$ cat config.mk
export PLATFORM = asap7
export DESIGN_NAME = mem_port_arbiter
export DESIGN_NICKNAME = d
export VERILOG_FILES = /design/src/rtl/mem_arb_pkg.sv /design/src/rtl/mem_arb_pick.sv /design/src/rtl/mem_port_arbiter.sv
export SDC_FILE = /design/constraint.sdc
export NUM_CORES = 1
export LEC_CHECK = 0
export BUFFER_PORTS_ARGS = -buffer_cell BUFx4_ASAP7_75t_R
export CAP_MARGIN = 20
export CORE_ASPECT_RATIO = 1.2
export CORE_UTILIZATION = 45
export CORNER = BC
export CTS_CLUSTER_DIAMETER = 25
export DETAILED_ROUTE_END_ITERATION = 12
export GPL_ROUTABILITY_DRIVEN = 0
export GPL_TIMING_DRIVEN = 0
export PLACE_DENSITY = 0.87
export RECOVER_POWER = 25
export SYNTH_ARGS = -nofsm -noshare
export SYNTH_HDL_FRONTEND = slang
export SYNTH_SLANG_ARGS = --single-unit
$ cat constraint.sdc
# times in ps, capacitances in fF
create_clock -name clk -period 210 [get_ports clk]
set_input_delay 21 -clock clk [delete_from_list [all_inputs] [get_ports clk]]
set_output_delay 21 -clock clk [all_outputs]
set_load 0.5 [all_outputs]
$ cat src/rtl/mem_arb_pkg.sv
// Shared types for the memory port arbiter.
// FSM states, access owners, winner bit positions and counter width.
package mem_arb_pkg;

  typedef enum logic [1:0] {
    IDLE,
    ISSUE,
    WAIT,
    RESP
  } state_e;

  typedef enum logic [1:0] {
    OWN_NONE,
    OWN_LD,
    OWN_DATA,
    OWN_FETCH
  } owner_e;

  // Bit positions inside the one-hot winner vector.
  localparam int W_LD    = 0;
  localparam int W_DATA  = 1;
  localparam int W_FETCH = 2;

  // Starvation counter is sized for the largest legal MAX_WAIT.
  localparam int MAX_WAIT_LIM = 15;
  localparam int SCW = $clog2(MAX_WAIT_LIM + 1);

endpackage

$ cat src/rtl/mem_arb_pick.sv
// Fixed-priority winner select: ld > data > fetch, or ld > fetch > data
// when starve_i is set. Ports: three requests + starve flag in, one-hot win_o out.
module mem_arb_pick
  import mem_arb_pkg::*;
(
  input  logic       ld_req_i,
  input  logic       data_req_i,
  input  logic       fetch_req_i,
  input  logic       starve_i,
  output logic [2:0] win_o
);

  always_comb begin
    win_o = '0;
    if (ld_req_i)
      win_o[W_LD] = 1'b1;
    else if (starve_i && fetch_req_i)
      win_o[W_FETCH] = 1'b1;
    else if (data_req_i)
      win_o[W_DATA] = 1'b1;
    else if (fetch_req_i)
      win_o[W_FETCH] = 1'b1;
  end

endmodule

$ cat src/rtl/mem_port_arbiter.sv
// Shares one single-port RAM between loader, data and fetch requesters.
// Ports: ld_*/data_*/fetch_* request sides, ram_* macro side, busy_o status.
module mem_port_arbiter
  import mem_arb_pkg::*;
#(
  parameter int AW       = 11,
  parameter int DW       = 32,
  parameter int RD_LAT   = 1,
  parameter int MAX_WAIT = 3
) (
  input  logic          clk,
  input  logic          rst,
  input  logic          ld_req_i,
  input  logic [AW-1:0] ld_addr_i,
  input  logic [DW-1:0] ld_wdata_i,
  output logic          ld_gnt_o,
  input  logic          data_req_i,
  input  logic          data_we_i,
  input  logic [AW-1:0] data_addr_i,
  input  logic [DW-1:0] data_wdata_i,
  output logic          data_gnt_o,
  output logic          data_rvalid_o,
  output logic [DW-1:0] data_rdata_o,
  input  logic          fetch_req_i,
  input  logic [AW-1:0] fetch_addr_i,
  output logic          fetch_gnt_o,
  output logic          fetch_rvalid_o,
  output logic [DW-1:0] fetch_rdata_o,
  output logic [AW-1:0] ram_addr_o,
  output logic          ram_we_o,
  output logic [DW-1:0] ram_wdata_o,
  input  logic [DW-1:0] ram_rdata_i,
  output logic          busy_o
);

  // WAIT lasts RD_LAT-1 cycles; the counter is loaded with that minus one.
  localparam logic [1:0] LAT_INIT =
    (RD_LAT > 1) ? 2'(RD_LAT - 2) : 2'd0;

  state_e         state_q, state_d;
  owner_e         owner_q, owner_d;
  logic [SCW-1:0] starve_q, starve_d;
  logic [1:0]     lat_q, lat_d;
  logic [AW-1:0]  ram_addr_q, ram_addr_d;
  logic           ram_we_q, ram_we_d;
  logic [DW-1:0]  ram_wdata_q, ram_wdata_d;
  logic [DW-1:0]  d_rdata_q, d_rdata_d;
  logic [DW-1:0]  f_rdata_q, f_rdata_d;
  logic           d_rvalid_q, d_rvalid_d;
  logic           f_rvalid_q, f_rvalid_d;

  logic       any_req;
  logic       starve;
  logic [2:0] win;

  assign any_req = ld_req_i | data_req_i | fetch_req_i;
  assign starve  = (starve_q == SCW'(MAX_WAIT));

  mem_arb_pick u_pick (
    .ld_req_i    (ld_req_i),
    .data_req_i  (data_req_i),
    .fetch_req_i (fetch_req_i),
    .starve_i    (starve),
    .win_o       (win)
  );

  always_comb begin
    state_d     = state_q;
    owner_d     = owner_q;
    starve_d    = starve_q;
    lat_d       = lat_q;
    ram_addr_d  = ram_addr_q;
    ram_we_d    = ram_we_q;
    ram_wdata_d = ram_wdata_q;
    d_rdata_d   = d_rdata_q;
    f_rdata_d   = f_rdata_q;
    d_rvalid_d  = 1'b0;
    f_rvalid_d  = 1'b0;

    if (!fetch_req_i)
      starve_d = '0;

    unique case (state_q)
      IDLE, RESP: begin
        // RESP is the cycle ram_rdata is valid; rvalid follows next cycle.
        if (state_q == RESP) begin
          if (owner_q == OWN_DATA) begin
            d_rdata_d  = ram_rdata_i;
            d_rvalid_d = 1'b1;
          end else if (owner_q == OWN_FETCH) begin
            f_rdata_d  = ram_rdata_i;
            f_rvalid_d = 1'b1;
          end
        end
        if (any_req) begin
          state_d = ISSUE;
          unique case (1'b1)
            win[W_LD]: begin
              owner_d     = OWN_LD;
              ram_addr_d  = ld_addr_i;
              ram_we_d    = 1'b1;
              ram_wdata_d = ld_wdata_i;
            end
            win[W_DATA]: begin
              owner_d     = OWN_DATA;
              ram_addr_d  = data_addr_i;
              ram_we_d    = data_we_i;
              ram_wdata_d = data_wdata_i;
              if (fetch_req_i && !starve)
                starve_d = starve_q + 1'b1;
            end
            win[W_FETCH]: begin
              owner_d    = OWN_FETCH;
              ram_addr_d = fetch_addr_i;
              ram_we_d   = 1'b0;
              starve_d   = '0;
            end
            default: ;
          endcase
        end else begin
          state_d = IDLE;
          owner_d = OWN_NONE;
        end
      end
      ISSUE: begin
        ram_we_d = 1'b0;
        if (ram_we_q) begin
          state_d = IDLE;
          owner_d = OWN_NONE;
        end else if (RD_LAT == 1) begin
          state_d = RESP;
        end else begin
          state_d = WAIT;
          lat_d   = LAT_INIT;
        end
      end
      WAIT: begin
        if (lat_q == 2'd0)
          state_d = RESP;
        else
          lat_d = lat_q - 2'd1;
      end
      default: state_d = IDLE;
    endcase
  end

  always_ff @(posedge clk or posedge rst) begin
    if (rst) begin
      state_q     <= IDLE;
      owner_q     <= OWN_NONE;
      starve_q    <= '0;
      lat_q       <= '0;
      ram_addr_q  <= '0;
      ram_we_q    <= 1'b0;
      ram_wdata_q <= '0;
      d_rdata_q   <= '0;
      f_rdata_q   <= '0;
      d_rvalid_q  <= 1'b0;
      f_rvalid_q  <= 1'b0;
    end else begin
      state_q     <= state_d;
      owner_q     <= owner_d;
      starve_q    <= starve_d;
      lat_q       <= lat_d;
      ram_addr_q  <= ram_addr_d;
      ram_we_q    <= ram_we_d;
      ram_wdata_q <= ram_wdata_d;
      d_rdata_q   <= d_rdata_d;
      f_rdata_q   <= f_rdata_d;
      d_rvalid_q  <= d_rvalid_d;
      f_rvalid_q  <= f_rvalid_d;
    end
  end

  assign ld_gnt_o       = (state_q == ISSUE) && (owner_q == OWN_LD);
  assign data_gnt_o     = (state_q == ISSUE) && (owner_q == OWN_DATA);
  assign fetch_gnt_o    = (state_q == ISSUE) && (owner_q == OWN_FETCH);
  assign data_rvalid_o  = d_rvalid_q;
  assign data_rdata_o   = d_rdata_q;
  assign fetch_rvalid_o = f_rvalid_q;
  assign fetch_rdata_o  = f_rdata_q;
  assign ram_addr_o     = ram_addr_q;
  assign ram_we_o       = ram_we_q;
  assign ram_wdata_o    = ram_wdata_q;
  assign busy_o         = (state_q != IDLE);

endmodule

# Word level (Yosys, flattened, before mapping)
# Cells that the tools add are included.
# op_classes
addsub,2
mul,0
n_eq_ne,12
shift,0
n_div,0
mux,32
bitwise_logic,4
reduce_logical,20
magnitude_cmp,0
# ops
cell,n
one-hot mux 32 bit (2 select lines),1
one-hot mux 11 bit (3 select lines),1
2-to-1 mux 4 bit,4
2-to-1 mux 1 bit,15
AND reduction 3 bit,5
one-hot mux 2 bit (3 select lines),2
2-to-1 mux 2 bit,5
== test 2 bit (second input constant),4
one-hot mux 4 bit (2 select lines),1
inequality test 2 bit (second input constant),3
nonzero test 2 bit,3
logical AND 1 bit,5
inequality test 5 x 2 -> 1 bit (second input constant),1
adder 4 x 1 -> 4 bit (second input constant),1
== test 2 x 1 -> 1 bit (second input constant),2
== test 4 x 2 -> 1 bit (second input constant),1
logical NOT 2 bit,2
inequality test 4 x 1 -> 1 bit (second input constant),1
one-hot mux 2 bit (2 select lines),1
AND reduction 4 bit,1
one-hot mux 1 bit (3 select lines),1
nonzero test 3 bit,1
inverter 1 bit,2
bitwise OR 1 bit,2
other kinds (5),5
# word_totals
mem_bits_rw,0
n_memories,0
mem_bits_ro,0
register_bits,120
input_bits,135
latch_bits,0

# Longest topological paths before layout
# Gate-level depths: netlist of run 1.
# depth
word_depth,7
mapped_depth,7
depth_no_buf,4

# Cells and area by module
# Synthesis of run 1 repeated with hierarchy kept, for this count alone.
# unflattened
cells_unflattened,615
area_unflattened_um2,86.751
# modules_own_cells
module,area_per_inst_um2,cells_each,instances
mem_port_arbiter,86.299,610,1
mem_arb_pick,0.452,5,1

# Least setup slack after synthesis of run 1
# OpenSTA, ideal clock, no wires.
# synth_path
kind,flip-flop to flip-flop
from,register state_q[1]
to,"register ram_wdata_q[0], in the netlist ram_wdata_o[0]"
arrival_ps,159.9
required_ps,195.3
period_less_slack_ps,174.5
setup_slack_ps,35.5
setup_time_ps,14.7
stages_incl_launch_ff,6
path_cell_list,DFFASRHQNx1 > BUFx3 > XOR2x2 > BUFx3 > BUFx2 > OA22x2
# synth_between
elab_chain_cells,3
elab_cells_between_ends,4
# synth_lines
element,line,text
start: declaration,mem_port_arbiter.sv:40,"state_e state_q, state_d;"
start signal: assignment,mem_port_arbiter.sv:161,state_q <= state_d;
== test 2 bit or logical NOT 2 bit (tied branches),mem_port_arbiter.sv:83,unique case (state_q)
OR reduction 2 bit *,mem_port_arbiter.sv:83,
AND reduction 3 bit (no source line) *,--,
end signal: assignment,mem_port_arbiter.sv:167,ram_wdata_q <= ram_wdata_d;
end: declaration,mem_port_arbiter.sv:46,"logic [DW-1:0] ram_wdata_q, ram_wdata_d;"
# Mark *: on every way between the ends. The rest lies on a longest branch, timed or not.
# A chain may end at the register's enable or synchronous reset.

# Final worst setup path of run 1
# layout_path
from,register state_q[0]
to,output port fetch_gnt_o
# layout_between
elab_chain_cells,2
# layout_lines
element,line,text
== test 2 x 1 -> 1 bit,mem_port_arbiter.sv:177,assign fetch_gnt_o = (state_q == ISSUE) && (owner_q == OWN_FETCH);
logical AND 1 bit,mem_port_arbiter.sv:177,
end: declaration,mem_port_arbiter.sv:26,"output logic fetch_gnt_o,"
# No other way between the ends.

==> results of run 1 <==
==> power by group <==
part | total, µW | internal (µW) | switching, µW
clock | 1080 | 722 | 355
sequential | 1660 | 1520 | 142
combinational | 2630 | 1610 | 1030
==> final timing paths <==
path / endpoint
max reg2reg: ram_addr_o[6]
min in group asynchronous: data_rdata_o[23]
max in group asynchronous: ram_addr_o[3]
min reg2reg: lat_q[1]
min: ram_addr_o[3]
max: fetch_gnt_o
==> state kept, by name (all words and copies together) (netlist names) <==
register	count
lat_q	2
ram_we_o	1
owner_q	2
state_q	2
starve_q	4
data_rdata_o	32
ram_wdata_o	32
fetch_rdata_o	32
ram_addr_o	11
fetch_rvalid_o	1
data_rvalid_o	1
==> worst min-delay path, stage by stage <==
cell and delay [ps]:
BUFx4 16, AO221x1 16, OA211x2 21
==> stage by stage <==
step / setup WS, ps / hold slack [ps] / instance area [µm²] / total power (µW)
2_1_floorplan: 35.5 / 23.9 / 98.4 / 3220
4_1_cts: 1.84 / 0.0758 / 139 / 5370
3_3_place_gp: 19.3 / 42.4 / 127 / 4220
3_5_place_dp: 16.5 / 33.9 / 128 / 4250
6_report: 8.59 / 2.30 / 140 / 5370
5_1_grt: 0.938 / 0.0395 / 140 / 5530
==> cells by family after synthesis <==
group / count (synthesis)
other cells: 1
xor+xnor: 2
compound gates: 180
flops: 120
simple gates: 151
buf+inv: 168
fa+ha+maj: 1
==> area by class of cell <==
class,count,share of cell area [%]
timing repair buffer,345,23.1
sequential,120,32.5
buffer,43,2.97
clock inverter,3,0.177
tap,116,2.42
clock buffer,28,3.89
multi-input combinational,334,27.2
tie,120,3.75
inverter,125,3.94
==> cells in the mapped netlist (all sizes together) <==
library cell | number | area [µm²]
OAI21 | 2 | 0.233
MAJ | 1 | 0.131
AND2 | 6 | 0.583
AND3 | 19 | 1.66
XNOR2 | 1 | 0.160
AO21 | 19 | 1.66
OA31 | 33 | 7.22
AND5 | 2 | 0.233
BUF | 43 | 4.10
TIEHI | 1 | 0.0437
OR3 | 14 | 1.22
AO222 | 1 | 0.175
INV | 125 | 5.50
NAND2 | 3 | 0.262
OR2 | 97 | 8.49
OA21 | 66 | 6.74
OA22 | 32 | 4.67
AND4 | 2 | 0.204
OR4 | 2 | 0.204
AOI21 | 3 | 0.350
NOR2 | 6 | 0.525
XOR2 | 1 | 0.160
AO221 | 12 | 1.75
OA211 | 12 | 1.40
DFFASRHQN | 120 | 45.5
==> routing by layer <==
layer / up-vias / global-route usage (%) / routed length, µm
M1: 2888 / - / -
M2: 4090 / 21.4 / 746
M3: 597 / 23.0 / 1230
M4: 134 / 4.96 / 304
M5: 0 / 3.37 / 113
M6: 0 / 0 / 0
M7: - / 0 / 0
==> what timing repair did <==
action / in CTS / in global routing
resized for setup: 1 / 1
setup buffers: 0 / 2
setup endpoints to repair: 1 / 1
hold buffers: 83 / 12
endpoints found under the hold margin: 233 / 9
==> out/metrics.yaml, run 1 <==
final_layout:
  insertedDiodeCount: 0
  layout.nets: 1241
  stdcell_count: 1234
  seq_area_um2: 45.5
  fill_cells: 940
  final_cell_mix: "247 x BUFx4, 124 x BUFx2, 122 x INVx1"
  finish.utilization_pct: 68.3
  layout_commonest_cell: "BUFx4"
  multiInputGateArea_um2: 38.0
  drive_gt1_share_pct: 60.1
  syn2layout_area_growth_pct: 50.1
synth:
  synth_seq_cells: 120
  synth_compound_area_share_pct: 26.0
  ys_warn_count: 1
  syn_area_um2: 93.2
  ys_seq_area_share_pct: 48.8
  synth_comb_area_leader: "compound AO/OA/AOI/OAI gates"
  synth_cells: 623
  synthDistinctLibCells: 30
  synthAdderAreaFrac_pct: 0.141
  synthXorXnorAreaFrac_pct: 0.344
  synth-simple-area-share_pct: 14.4
  synth.avg_cell_area_um2: 0.150
timing:
  setup_violations: 0
  skew_ps: 3.36
  fin_crit_ps: 201
  rsz0062_at_grt: "no"
  fmax_ghz: 4.97
  finalCritPeriodShare_pct: 95.9
  worst_pin_slew_ps: 229
  tns_ps: 0
  hold_viol: 0
  maxSlewViolCount: 0
  slew_headroom_pct: 28.6
global_routing:
  grt_overflow: 0
  grt_max_degree: 60
  track_usage_pct: 10.8
  grt_pass1_vias: 7591
  grt_pass1_wl_um: 3750
die:
  initial_core_util_pct: 45.5
  die_h_um: 17.8
  die_area_um2: 269
  die_x_um: 15.1
  io_pins: 249
  core.rowCount: 58
  core-area_um2: 205
cts:
  path_clk_slew_ps: 11
  cts_tree: "built"
  cts_root_buf: "BUFx4"
  cts_max_level: 4
  insertion_delay_ps: 60
  cts_sinks: 120
  cts_inserted_buffers: 17
  clock_path_buffers: 2
route:
  drtIter0Drc: 187
  wire_per_inst_um: 1.94
  drc_errors: 0
  drt_wl_total_um: 2400
  dr.pass1.iters: 4
  viasPerCell: 6.25
  vias: 7709
  drtAntennaViolNets: 0
worst_setup_path:
  worst-path-stages: 5
  path_max_fanout: 5
  crit_slowest_cell: "DFFASRHQNx1"
  crit_family: "buffers and inverters"
  startpoint: "state_q[0]"
  rr_worst_depth: 7
  critPathKind: "reg2out"
  r2r-start: "state_q[0]"
  crit_chain: "BUFx6f > BUFx3 > NOR2x1 > AND3x1 > BUFx4"
  r2r_setup_slack_ps: 9
  cp.required_ps: 189
  cpPeakStageDelay_ps: 42
  crit_path_end_kind: "primary output"
  critical_path.startpoint_type: "flop"
  critical_path_arrival_ps: 180
  crit_buf_inv: 3
placement:
  placed_cells: 1106
  port_buffers: 246
  hpwl_um: 1790
pwr:
  vdd_drop_max_v: 0.0110
  powerDensity_mw_per_mm2: 38400
  cellLeakagePower_uw: 0.0759
run:
  maxCapViolCount: 0
min_path:
  holdCritPathClass: "in2reg"
  min_path_cells: 3
  min_from: "ld_addr_i[3]"
run_status:
  status: "finished, final reports clean"
Note: power is estimated with default switching activity, not from simulation.
==> run 2, diff against run 1 <==
--- a/config.mk
+++ b/config.mk
@@ -14,7 +14,7 @@
 export DETAILED_ROUTE_END_ITERATION = 12
 export GPL_ROUTABILITY_DRIVEN = 0
 export GPL_TIMING_DRIVEN = 0
-export PLACE_DENSITY = 0.87
+export PLACE_DENSITY = 0.73
 export RECOVER_POWER = 25
 export SYNTH_ARGS = -nofsm -noshare
 export SYNTH_HDL_FRONTEND = slang
==> constraint.sdc (replaced) <==
# times in ps, capacitances in fF
create_clock -name clk -period 205 [get_ports clk]
set_input_delay 20.5 -clock clk [delete_from_list [all_inputs] [get_ports clk]]
set_output_delay 20.5 -clock clk [all_outputs]
set_load 0.5 [all_outputs]
==> run 2 against run 1 <==
Effect of this change:
- die area stayed put
- largest power group unchanged
- first-iteration DRC count is 10% lower
- worst setup slack worse by 2.3 ps
- combinational power is 4% higher
- critical path type unchanged
- cell count is 3.6% higher
- core utilization is 1.4 points higher
- clock skew is 1.1 ps higher
- largest cell class unchanged
- sequential power hardly changed
- routed wire length is 1.6% lower
- critical path depth stayed put
- register-to-register slack worse by 2 ps
- non-clock buffer count is 43 higher
==> out/metrics.yaml, run 2 (synthesis results as in run 1) <==
run_status:
  status: "finished, final reports clean"  # unchanged
global_routing:
  grt_overflow: 0  # unchanged
  grt_pass1_vias: 7457  # was 7591
  grt_max_degree: 57  # was 60
  track_usage_pct: 10.6  # was 10.8%
  grt_pass1_wl_um: 3670  # was 3750 µm
route:
  top_layer_used: "M5"  # unchanged
  dr.pass1.iters: 4  # unchanged
  drtIter0Drc: 168  # was 187
  viasPerCell: 6.04  # was 6.25
  route.m3.wl_um: 1160  # was 1230 µm
  drc_errors: 0  # unchanged
  drtAntennaViolNets: 0  # unchanged
  wl_m4_um: 315  # was 304 µm
  drt_wl_total_um: 2360  # was 2400 µm
  drt-m2-wl_um: 769  # was 746 µm
  wire_per_inst_um: 1.84  # was 1.94 µm
  vias: 7719  # was 7709
timing:
  worst_hold_slack_ps: 2.77  # was 2.30 ps
  fin_crit_ps: 199
  hold_viol: 0  # unchanged
  slew_headroom_pct: 40.1  # was 28.6%
  worst_pin_slew_ps: 192  # was 229 ps
  maxSlewViolCount: 0  # unchanged
  rsz0062_at_grt: "no"  # unchanged
  skew_ps: 4.42  # was 3.36 ps
  finalCritPeriodShare_pct: 96.9
  tns_ps: 0  # unchanged
  setup_violations: 0  # unchanged
  fmax_ghz: 5.03
pwr:
  vdd_drop_max_v: 0.0105  # was 0.0110 V
  powerDensity_mw_per_mm2: 38300  # was 38400 mW/mm²
  power_uw: 5470  # was 5370 µW
  cellLeakagePower_uw: 0.0776  # was 0.0759 µW
final_layout:
  final_area_um2: 143  # was 140 µm²
  drive_gt1_share_pct: 61.6  # was 60.1%
  final_cell_mix: "247 x BUFx4, 166 x BUFx2, 122 x INVx1"  # was 247 x BUFx4, 124 x BUFx2, 122 x INVx1
  insertedDiodeCount: 0  # unchanged
  syn2layout_area_growth_pct: 53.3  # was 50.1%
  layout.nets: 1284  # was 1241
  fill_cells: 1042  # was 940
  stdcell_count: 1278  # was 1234
  layout_commonest_cell: "BUFx4"  # unchanged
worst_setup_path:
  crit_chain: "BUFx6f > INVx2 > AND2x4 > AND3x1 > BUFx4"  # was BUFx6f > BUFx3 > NOR2x1 > AND3x1 > BUFx4
  timing.rr.end: "ram_addr_o[9]"  # was ram_addr_o[6]
  crit_path_end_kind: "primary output"  # unchanged
  r2r_setup_slack_ps: 8  # was 9 ps
  cp.required_ps: 185  # was 189 ps
  crit_slowest_cell: "DFFASRHQNx1"  # unchanged
  r2r-start: "state_q[0]"  # unchanged
  cpPeakStageDelay_ps: 42  # about the same
  critical_path.startpoint_type: "flop"  # unchanged
  path_max_fanout: 4  # was 5
  critPathKind: "reg2out"  # unchanged
  rr_worst_depth: 7  # unchanged
  critical_path_arrival_ps: 178  # was 180 ps
placement:
  hpwl_um: 1740  # was 1790 µm
  placed_cells: 1106  # unchanged
  port_buffers: 246  # unchanged
  place_area_um2: 128  # unchanged
die:
  core-area_um2: 205  # unchanged
  die_area_um2: 269  # unchanged
  io_pins: 249  # unchanged
  core.rowCount: 58  # unchanged
  die_h_um: 17.8  # unchanged
  die_x_um: 15.1  # unchanged
  initial_core_util_pct: 45.5  # unchanged
cts:
  cts_inserted_buffers: 17  # unchanged
  path_clk_slew_ps: 11  # about the same
  cts_max_level: 4  # unchanged
  cts_sinks: 120  # unchanged
  cts_tree: "built"  # unchanged
  clock_path_buffers: 2  # unchanged
  insertion_delay_ps: 62  # was 60 ps
  cts_root_buf: "BUFx4"  # unchanged
min_path:
  min_to: "data_rdata_o[0]"  # was ram_addr_o[3]
  min_path_cells: 4  # was 3
  min_from: "ram_rdata_i[0]"  # was ld_addr_i[3]
  holdCritPathClass: "in2reg"  # unchanged
run:
  maxCapViolCount: 0  # unchanged
## run 2: changes by cell type in the layout (fill, tap and decap cells not counted)
cell,before,now
AND2x2,5,4
AND2x4,1,2
BUFx12,6,5
BUFx2,124,166
BUFx6f,4,5
BUFx8,3,0
INVx3,1,3
INVx4,2,4
INVx5,0,1
## run 2: repair_timing
item,CTS,global route
gates cloned,0,0
setup endpoints to repair,1,1
gates resized for setup,1,2
setup buffers,3,0
hold buffers,109,28
endpoints found under the hold margin,129,49
## run 2: layout make-up
type	instances	area, µm²	area share [%]
sequential	120	45.5	31.9
multi-input combinational	334	38.1	26.7
timing repair buffer	388	35.6	24.9
inverter	125	5.51	3.86
tie	120	5.25	3.68
clock buffer	24	4.68	3.28
buffer	43	4.16	2.91
tap	116	3.38	2.37
clock inverter	8	0.671	0.470
## run 2: per-layer routing
layer  GRT usage [%]  vias to the layer above
M1                 -                     2975
M2              20.8                     4067
M3              21.6                      533
M4              5.92                      144
M5              3.94                        0
M6                 0                        0
M7                 0                        -
## run 2: per-stage QoR
stage / worst slack, ps / util, %
after detailed placement: 14.3 / 62.3
final: 6.31 / 69.8
after CTS: 1.40 / 69.0
after floorplan: 30.5 / -
after global placement: 13.8 / 62.0
after global routing: 0.0823 / 69.8
## run 2: power breakdown
group          total (µW)  internal (µW)  switching (µW)
combinational        2730           1680            1050
sequential           1690           1550             143
clock                1040            657             386
total                5470           3890            1580
## run 2: worst max path at each step
stage,startpoint,endpoint,slack (ps),cells past startpoint
floorplan,state_q[1],ram_wdata_o[0],30,5
global placement,state_q[1],ram_wdata_o[0],14,5
detailed placement,state_q[1],ram_wdata_o[0],14,5
CTS,state_q[1],data_gnt_o,1,4
global route,state_q[0],data_gnt_o,0.08,5
finish,state_q[0],data_gnt_o,6,5
## run 2: critical path, delay by kind of cell, from the launching register on
kind	cells	cell delay, ps
buffers and inverters	3	42
DFF	1	42
and+or+nand+nor	2	33
==> run 3, diff against run 2 <==
--- a/config.mk
+++ b/config.mk
@@ -8,14 +8,13 @@
 export BUFFER_PORTS_ARGS = -buffer_cell BUFx4_ASAP7_75t_R
 export CAP_MARGIN = 20
 export CORE_ASPECT_RATIO = 1.2
-export CORE_UTILIZATION = 45
+export CORE_UTILIZATION = 50
 export CORNER = BC
 export CTS_CLUSTER_DIAMETER = 25
 export DETAILED_ROUTE_END_ITERATION = 12
 export GPL_ROUTABILITY_DRIVEN = 0
 export GPL_TIMING_DRIVEN = 0
-export PLACE_DENSITY = 0.73
-export RECOVER_POWER = 25
+export PLACE_DENSITY = 0.8
 export SYNTH_ARGS = -nofsm -noshare
 export SYNTH_HDL_FRONTEND = slang
 export SYNTH_SLANG_ARGS = --single-unit
==> run 3 against run 2 <==
Effect of this change:
- worst setup slack got worse by 0.062 ps
- core utilization rose by 6.9 points
- highest routed layer unchanged
- die area fell by 8.8%
- clock power barely moved
- register-to-register slack got worse by 2 ps
- clock skew fell by 1.1 ps
- largest cell class unchanged
- global-route usage rose by 1.0 points
- power fell by 0.13%
- sequential share of layout area rose by 0.32 points
==> out/metrics.yaml, run 3 (synthesis results as in run 1) <==
run_status:
  status: "finished, final reports clean"  # unchanged
route:
  dr.pass1.iters: 4  # unchanged
  drt_wl_total_um: 2370  # was 2360 µm
  vias: 7769  # was 7719
  viasPerCell: 6.22  # was 6.04
  wl_m4_um: 309  # was 315 µm
  wire_per_inst_um: 1.90  # was 1.84 µm
  drt-m2-wl_um: 743  # was 769 µm
  route.m3.wl_um: 1190  # was 1160 µm
  drtAntennaViolNets: 0  # unchanged
  top_layer_used: "M5"  # unchanged
  drtIter0Drc: 145  # was 168
  drc_errors: 0  # unchanged
worst_setup_path:
  critPathKind: "reg2reg"  # was reg2out
  path_max_fanout: 10  # was 4
  critical_path.startpoint_type: "flop"  # unchanged
  critical_path_arrival_ps: 245  # was 178 ps
  crit_path_end_kind: "flop"  # was primary output
  cp.required_ps: 251  # was 185 ps
timing:
  slew_headroom_pct: 74.3  # was 40.1%
  finalCritPeriodShare_pct: 97.0  # was 96.9%
  fin_crit_ps: 199  # about the same
  hold_viol: 0  # unchanged
  maxSlewViolCount: 0  # unchanged
  tns_ps: 0  # unchanged
  fmax_ghz: 5.03  # about the same
  rsz0062_at_grt: "no"  # unchanged
  skew_ps: 3.31  # was 4.42 ps
  worst_pin_slew_ps: 82.3  # was 192 ps
  setup_violations: 0  # unchanged
placement:
  port_buffers: 246  # unchanged
  place_area_um2: 127  # was 128 µm²
  hpwl_um: 1730  # was 1740 µm
cts:
  cts_root_buf: "BUFx4"  # unchanged
  cts_sinks: 120  # unchanged
  cts_max_level: 4  # unchanged
  clock_path_buffers: 2  # unchanged
  cts_inserted_buffers: 17  # unchanged
  insertion_delay_ps: 60  # was 62 ps
  cts_tree: "built"  # unchanged
  path_clk_slew_ps: 12  # was 11 ps
final_layout:
  insertedDiodeCount: 0  # unchanged
  syn2layout_area_growth_pct: 51.8  # was 53.3%
  final_area_um2: 141  # was 143 µm²
  layout.nets: 1261  # was 1284
  final_cell_mix: "247 x BUFx4, 139 x BUFx2, 121 x INVx1"  # was 247 x BUFx4, 166 x BUFx2, 122 x INVx1
  drive_gt1_share_pct: 60.9  # was 61.6%
  layout_commonest_cell: "BUFx4"  # unchanged
die:
  io_pins: 249  # unchanged
  initial_core_util_pct: 50.5  # was 45.5%
  core.rowCount: 55  # was 58
  core-area_um2: 184  # was 205 µm²
  die_x_um: 14.5  # was 15.1 µm
  die_h_um: 17.0  # was 17.8 µm
  die_area_um2: 245  # was 269 µm²
pwr:
  powerDensity_mw_per_mm2: 38600  # was 38300 mW/mm²
  cellLeakagePower_uw: 0.0771  # was 0.0776 µW
  vdd_drop_max_v: 0.0118  # was 0.0105 V
run:
  maxCapViolCount: 0  # unchanged
global_routing:
  grt_pass1_wl_um: 3680  # was 3670 µm
  track_usage_pct: 11.7  # was 10.6%
  grt_pass1_vias: 7490  # was 7457
  grt_max_degree: 60  # was 57
  grt_overflow: 0  # unchanged
min_path:
  holdCritPathClass: "in2reg"  # unchanged
[run 3: cell types whose count changed in the layout (fill, tap and decap cells not counted), sizes merged]
cell,delta
BUF,-23
[run 3: layer usage]
metal	up-vias	GRT usage (%)
M1	2929	-
M3	565	24.3
M4	133	6.26
M7	-	0
M5	0	3.90
M6	0	0
M2	4142	22.9
[run 3: final timing paths]
kind	cells after the start	endpoint	from	slack [ps]
setup / recovery	5	ram_wdata_o[0]	state_q[0]	6
hold / removal	4	data_rdata_o[21]	ram_rdata_i[21]	2
setup reg to reg	5	ram_wdata_o[0]	state_q[0]	6
hold reg to reg	1	lat_q[1]	lat_q[1]	45
max in group asynchronous	6	ram_addr_o[10]	rst	124
min in group asynchronous	5	data_rdata_o[26]	rst	13
[run 3: per-stage QoR]
step                      instances  setup slack [ps]  util [%]  hold slack, ps  total power [µW]
after floorplan                 742              30.5         -            23.4              3290
after global routing           1249             0.188      76.7         -0.0190              5620
after detailed placement       1100              11.3      69.0            38.6              4350
final                          1249              6.25      76.7            1.89              5460
after global placement         1098              13.7      68.7            42.0              4320
after CTS                      1225              1.05      75.7           0.140              5460
[run 3: where the power goes]
group	switching (µW)	leakage [µW]	internal, µW
registers	148	0.0143	1550
logic	1050	0.0578	1670
clock network	389	0.00493	655
[run 3: timing repair]
action                                  4_1_cts  5_1_grt
setup buffers                                 2        2
hold buffers                                 91       23
endpoints found under the setup margin        1        3
gates resized for setup                       1        1
hold endpoints to repair                    137       27
[run 3: critical path, cell delays in order (launching register included)]
cell and delay, ps:
DFFASRHQNx1 50, BUFx6f 21, XOR2x2 35, BUFx3 24, BUFx2 27, OA22x2 22
[run 3: layout make-up]
class	count	area [µm²]
Buffer	42	4.01
Clock buffer	24	4.71
Clock inverter	8	0.685
Fill cell	903	43.1
Inverter	125	5.54
Multi-Input combinational cell	334	38.0
Sequential cell	120	45.5
Tap cell	110	3.21
Tie cell	120	5.25
Timing Repair Buffer	366	34.5
